[src/rtl/hex_display_scheduler.sv]
// Binary-to-BCD display scheduler: serial double-dabble conversion feeding six
// seven-segment digit decoders, with leading-zero blanking and flicker-free hold.
module hex_display_scheduler #(
  parameter int WIDTH  = 16,
  parameter int DIGITS = 6
) (
  input  logic                  clk,
  input  logic                  reset,
  input  logic                  in_valid,
  output logic                  in_ready,
  input  logic [WIDTH-1:0]      in_value,
  input  logic                  blank_lz,
  output logic [4*DIGITS-1:0]   digits,
  output logic [DIGITS-1:0]     digit_blank,
  output logic                  busy,
  output logic                  done
);

  localparam int BCD_W = 4 * DIGITS;
  localparam int CNT_W = $clog2(WIDTH + 1);

  typedef enum logic [1:0] {IDLE, SHIFT, LOAD_OUT} state_t;

  state_t                   state, state_nxt;
  logic [WIDTH-1:0]         bin_sr;
  logic [BCD_W-1:0]         bcd;
  logic [CNT_W-1:0]         cnt;
  logic                     blank_en;
  logic [BCD_W+WIDTH-1:0]   shifted;

  // Add 3 to every nibble >= 5 so the following left shift carries decimally.
  function automatic logic [BCD_W-1:0] add3(input logic [BCD_W-1:0] v);
    logic [BCD_W-1:0] r;
    r = v;
    for (int k = 0; k < DIGITS; k++) begin
      if (v[4*k +: 4] >= 4'd5)
        r[4*k +: 4] = v[4*k +: 4] + 4'd3;
    end
    return r;
  endfunction

  // Digit k blanks when it and every digit above it are zero; digit 0 always shows.
  function automatic logic [DIGITS-1:0] blank_mask(input logic [BCD_W-1:0] v,
                                                   input logic en);
    logic [DIGITS-1:0] m;
    logic              zero_above;
    m          = '0;
    zero_above = 1'b1;
    for (int k = DIGITS - 1; k > 0; k--) begin
      zero_above = zero_above & (v[4*k +: 4] == 4'd0);
      m[k]       = en & zero_above;
    end
    return m;
  endfunction

  assign in_ready = (state == IDLE);
  assign busy     = (state != IDLE);
  assign shifted  = {add3(bcd), bin_sr} << 1;

  always_ff @(posedge clk or posedge reset) begin
    if (reset) state <= IDLE;
    else       state <= state_nxt;
  end

  always_comb begin
    state_nxt = state;
    case (state)
      IDLE:     if (in_valid) state_nxt = SHIFT;
      SHIFT:    if (cnt == CNT_W'(1)) state_nxt = LOAD_OUT;
      LOAD_OUT: state_nxt = IDLE;
      default:  state_nxt = IDLE;
    endcase
  end

  // Conversion engine and registered display outputs
  always_ff @(posedge clk or posedge reset) begin
    if (reset) begin
      bin_sr      <= '0;
      bcd         <= '0;
      cnt         <= '0;
      blank_en    <= 1'b0;
      digits      <= '0;
      digit_blank <= '0;
      done        <= 1'b0;
    end else begin
      done <= (state == LOAD_OUT);
      case (state)
        IDLE: begin
          if (in_valid) begin
            bin_sr   <= in_value;
            blank_en <= blank_lz;
            bcd      <= '0;
            cnt      <= CNT_W'(WIDTH);
          end
        end
        SHIFT: begin
          bcd    <= shifted[BCD_W+WIDTH-1:WIDTH];
          bin_sr <= shifted[WIDTH-1:0];
          cnt    <= cnt - CNT_W'(1);
        end
        LOAD_OUT: begin
          digits      <= bcd;
          digit_blank <= blank_mask(bcd, blank_en);
        end
        default: ;
      endcase
    end
  end

endmodule

[config.mk]
export PLATFORM = ihp-sg13g2
export DESIGN_NAME = hex_display_scheduler
export DESIGN_NICKNAME = d
export VERILOG_FILES = /design/src/rtl/hex_display_scheduler.sv
export SDC_FILE = /design/constraint.sdc
export NUM_CORES = 1
export LEC_CHECK = 0
export BUFFER_PORTS_ARGS = -buffer_cell sg13g2_buf_2
export CORE_ASPECT_RATIO = 1.4
export CORE_MARGIN = 24
export CORE_UTILIZATION = 51
export CTS_CLUSTER_SIZE = 7
export DETAILED_ROUTE_END_ITERATION = 10
export PLACE_DENSITY = 0.77
export SYNTH_ARGS = -nofsm -noshare
export SYNTH_HDL_FRONTEND = slang
export SYNTH_SLANG_ARGS = --single-unit
[constraint.sdc]
create_clock -name clk -period 1.6 [get_ports clk]
set_clock_uncertainty 0.05 [all_clocks]
set_input_delay 0.16 -clock clk [delete_from_list [all_inputs] [get_ports clk]]
set_output_delay 0.16 -clock clk [all_outputs]
set_load 0.03 [all_outputs]
=== Yosys cells after proc, flatten, opt, wreduce, memory -nomap -nowiden ===
Index checks and enable logic that the tools add are counted.

* Register bits after elaboration: 78
* Input port bits: 20
* Output and inout bits: 33

* Bitwise logic cells: 9
* Magnitude comparators: 6
* Reduce and logical (&&, ||, !) cells: 11
* $add $sub $neg: 7
* Equality and inequality tests: 5
* Muxes and demuxes: 15

{| class="wikitable"
|+ Operators by type and width
! cell !! count
|-
| 24-bit one-hot mux with 2 select lines || 1
|-
| 16-bit one-hot mux with 2 select lines || 1
|-
| 4-bit by 3-bit greater-or-equal comparator with 1-bit output (second input constant) || 6
|-
| 24-bit two-way mux || 1
|-
| 4-bit by 2-bit adder with 4-bit output (second input constant) || 5
|-
| 4-bit zero test || 5
|-
| 4-bit two-way mux || 5
|-
| 16-bit two-way mux || 1
|-
| 5-bit one-hot mux with 2 select lines || 1
|-
| 1-bit bitwise AND || 9
|-
| 2-bit AND reduction || 3
|-
| 5-bit by 1-bit equality test with 1-bit output (second input constant) || 1
|-
| 5-bit two-way mux || 1
|-
| 5-bit by 1-bit subtractor with 5-bit output (second input constant) || 1
|-
| 2-bit two-way mux || 2
|-
| 2-bit inequality test (second input constant) || 2
|-
| 2-bit one-hot mux with 2 select lines || 1
|-
| 2-bit nonzero test || 2
|-
| 3-bit by 2-bit adder with 3-bit output (second input constant) || 1
|-
| 3-bit two-way mux || 1
|-
| 2-bit by 1-bit equality test with 1-bit output (second input constant) || 1
|-
| 2-bit equality test (second input constant) || 1
|-
| 2-bit zero test || 1
|}

=== Depth between registers and ports, before layout ===
* Depth after elaboration: 6
* Gate-level depth with buffers: 6

=== Least setup slack after synthesis ===
OpenSTA, ideal clock, no wires.

* Path type: reg-to-reg
* Start point: register bcd[22]
* End point: register digit_blank[1]
* Period minus slack after synthesis: 939 ps
* Cell stages (with the launch flop): 5
* Library setup time: 117 ps
* Slack: 661 ps
* Data arrival time: 771 ps
* Path through: dfrbpq_1 > nor4_2 > nand4_1 > nor3_2 > a21o_1

* Longest elaborated chain between the ends: 6

{| class="wikitable"
|+ RTL lines
! what !! line !! RTL
|-
| from (decl) || 26 || <nowiki>logic [BCD_W-1:0] bcd;</nowiki>
|-
| from (signal assigned) || 97 || <nowiki>bcd <= shifted[BCD_W+WIDTH-1:WIDTH];</nowiki>
|-
| 4-bit zero test || 50 || <nowiki>zero_above = zero_above & (v[4*k +: 4] == 4'd0);</nowiki>
|-
| 1-bit bitwise AND (4 in a row) || 50 ||
|-
| 1-bit bitwise AND || 51 || <nowiki>m[k] = en & zero_above;</nowiki>
|-
| to (signal assigned) || 103 || <nowiki>digit_blank <= blank_mask(bcd, blank_en);</nowiki>
|-
| to (decl) || 14 || <nowiki>output logic [DIGITS-1:0] digit_blank,</nowiki>
|}

No other way between the ends.
A chain may end at the register's enable or synchronous reset.

=== Worst setup path in the final report ===
* Start point: register state[1]
* End point: register bcd[15]

* Longest elaborated chain between the ends: 3

{| class="wikitable"
|+ RTL lines
! what !! line !! RTL
|-
| from (decl) || 24 || <nowiki>state_t state, state_nxt;</nowiki>
|-
| from (signal assigned) || 62 || <nowiki>else state <= state_nxt;</nowiki>
|-
| 2-bit by 1-bit equality test with 1-bit output / 2-bit zero test (equally long branches) || 87 || <nowiki>case (state)</nowiki>
|-
| 2-bit nonzero test (no line) / 2-bit inequality test (equally long branches) || -- ||
|-
| 2-bit AND reduction (no line) || -- ||
|}

Several ways; a longest one is shown, not always the timed one.

==> impl_metrics.tcl <==
set metrics [dict create \
    run_status "complete, but fails checks" \
    failing_checks "fanout limit" \
    route.antenna.remaining_nets 0 \
    port-buffer-count 51 \
    most_common_cell_after_layout_fill_and_taps_aside "sg13g2_dfrbpq_1" \
    placeableCoreArea_um2 12210 \
    globalRoute.totalOverflow 0 \
    dp_hpwl_mm 8.497 \
    clock-root-buffer "sg13g2_buf_4" \
    yosysUniqueCellTypes 27 \
    io-pin-count 53 \
    synth_fp_nets 361 \
    cts_buffer_depth 2 \
    post_syn_area_per_cell_um2 18.93 \
    wl_per_cell_um 26.08 \
    cts-buffers-inserted 17 \
    clk-insertion-delay-late_ns 0.33 \
    cts.sinks 78 \
    report.power.total_uw 7112 \
    worst_ir_drop_vdd_v 0.008298 \
    layout-drive-gt1-share 0.1763 \
    layout.filler_cells 593 \
    leading_cell_types_in_the_layout_fill_and_taps_excluded "sg13g2_dfrbpq_1, sg13g2_buf_2, sg13g2_a22oi_1" \
    timing.critical_path.arrival_ns 1.42 \
    tns_ns 0 \
    htree_num_levels 4 \
    crit_path_start_kind "flip-flop" \
    maximum_number_of_pins_on_one_net_before_global_route_repair 17 \
    hold_class "primary input to asynchronous set/reset pin" \
    finalCritPeriodShare 0.7933 \
    max_clock_freq_ghz 0.7879 \
    timing.critical_path.slowest_stage_cell "sg13g2_o21ai_1" \
    wirelength_routed_mm 11.69 \
    layout.nets 468 \
    detailedRoute.firstPassIterationCount 4 \
    nWellTaps 0 \
    grt_first_pass_wirelength_mm 19.35 \
    die-area_um2 25920 \
    floorplan.die.width_um 143.1 \
    yosys_warnings 1 \
    finalSetupViolCount 0 \
    worstPathBufferInverterCount 4 \
    grt_setup_unrepaired "false" \
    criticalPathCategory "flip-flop to flip-flop" \
    worst_slack_ns 0.3308 \
    drv_fanout 1 \
    final_max_slew_viol_count 0 \
    cap_viol_max_count 0 \
    postSynthRegisterBits 78 \
    hold_viol_final 0 \
    worst_slew_pin_slew_ns 0.3480 \
    dieHeight_um 181.1 \
    synthesis.instances 341 \
    route.layer.metal2.wl_mm 6.348 \
    globalplace.congestion 0.5075 \
    grt_pass1_vias 2948 \
    tritoncts_clock_tree "done" \
    route.detailed.vias_per_inst 6.563 \
    sequential_to_total_area_share_from_yosys_stat 0.5921 \
    timing.final.crit_period_ns 1.269 \
    initial_utilization 0.5285 \
    cts.clk_slew.worst_paths_ns 0.03 \
    postCtsResizedCells 0 \
    antenna-diode-count 0 \
    netlist_area_um2 6456 \
    routed_length_on_metal4_um 542 \
    route.detailed.drc 0 \
    max-slew-margin-rel 0.8612 \
    crit_required_ns 1.76 \
    dr_wl_metal3_mm 4.795 \
    setup.worst_path.end_class "flip-flop" \
    p_leak_uw 0.3337 \
    synthToLayoutAreaGrowth_pct 19.59 \
    pwr_density_cell_nw_per_um2 921.2 \
    worstPathCellList "buf_1 -> inv_1 -> o21ai_1 -> buf_2 -> buf_2 -> o21ai_1 -> nand2_1" \
    grt_use_total 0.06621 \
    critical_path.max_fanout 8 \
    critical-path-top-delay-family "buffers and inverters" \
    num_vias 2940 \
    antenna_found_initial 0 \
    critPathMaxStageDelay_ns 0.18 \
    drt_first_iter_violations 186 \
    row_count 34 \
    place_ws_ns 0.3807 \
]
## timing repair
action	in CTS	in global routing
endpoints found under the hold margin	16	0
hold buffers	16	0
setup buffers	0	0
## power breakdown
group | switching (uW) | internal (uW)
combinational | 1040 | 774
clock | 471 | 756
sequential | 456 | 3620
## kinds of logic (layout without fill, tap and decap cells)
kind of cell / count (synthesis) / count (layout) / synth area share
other cells: 1 / 1 / 0.001125
compound gates: 107 / 107 / 0.1656
flops: 78 / 78 / 0.5921
xor+xnor: 5 / 5 / 0.01125
mux: 26 / 26 / 0.07366
buf+inv: 39 / 146 / 0.04189
simple gates: 85 / 85 / 0.1144
## metal layers
metal | GRT usage | share of wire | vias to the layer above
Metal5 | 0 | 0 | -
Metal1 | - | - | 1505
Metal3 | 0.09333 | 0.41 | 103
Metal4 | 0.001738 | 0.046 | 0
Metal2 | 0.1783 | 0.54 | 1332
## layout make-up
cell class | count | area [um^2] | share of cell area
Inverter | 19 | 105.2 | 0.01363
Timing Repair Buffer | 108 | 1027 | 0.1330
Clock buffer | 17 | 391.9 | 0.05076
Clock inverter | 2 | 10.89 | 0.001410
Sequential cell | 78 | 3821 | 0.4949
Multi-Input combinational cell | 223 | 2357 | 0.3053
Tie cell | 1 | 7.258 | 0.0009401
## worst paths after layout
path	start	to	slack, ns	depth (start not counted)
setup / recovery	state[1]	bcd[15]	0.33	7
hold / removal	reset	digits[18]	0.02	2
setup reg to reg	state[1]	bcd[15]	0.33	7
hold reg to reg	digit_blank[3]	digit_blank[3]	0.23	2
max in group asynchronous	reset	state[0]	0.98	4
min in group clk	in_value[13]	bin_sr[13]	0.02	3
## state kept, by name (all words and copies together), names as in the netlist
signal	cells
bcd	24
digits	24
bin_sr	16
cnt	5
digit_blank	5
state	2
blank_en	1
done	1
## synthesized netlist by cell type
master           number  area, um^2
sg13g2_a21o_1         3       38.10
sg13g2_a21oi_1       10       90.72
sg13g2_a22oi_1       49       531.6
sg13g2_and2_1         4       36.29
sg13g2_buf_1         14       101.6
sg13g2_buf_2          4       36.29
sg13g2_buf_4          2       29.03
sg13g2_dfrbpq_1      78        3821
sg13g2_inv_1         19       103.4
sg13g2_mux2_1        24       435.5
sg13g2_mux2_2         2       39.92
sg13g2_nand2_1       26       188.7
sg13g2_nand2b_1       4       36.29
sg13g2_nand3_1        7       63.50
sg13g2_nand4_1        3       32.66
sg13g2_nor2_1        18       130.6
sg13g2_nor2_2         1       10.89
sg13g2_nor2b_1        2       18.14
sg13g2_nor3_1         7       63.50
sg13g2_nor3_2         1       16.33
sg13g2_nor4_1         3       32.66
sg13g2_nor4_2         2       43.55
sg13g2_o21ai_1       45       408.2
sg13g2_or2_1          6       54.43
sg13g2_or2_2          1       10.89
sg13g2_tielo          1       7.258
sg13g2_xnor2_1        5       72.58
## stage by stage
step / utilization / hold WS (ns) / cell area, um^2 / cells
after global placement: 0.5777 / 0.2248 / 7056 / 413
after floorplan: - / 0.2130 / 6457 / 341
after global routing: 0.6321 / 0.001979 / 7720 / 448
final: 0.6321 / 0.02011 / 7720 / 448
after CTS: 0.6321 / 0.0009552 / 7720 / 448
after detailed placement: 0.5777 / 0.2272 / 7056 / 413
No activity file was read; power rests on OpenSTA's default activity.
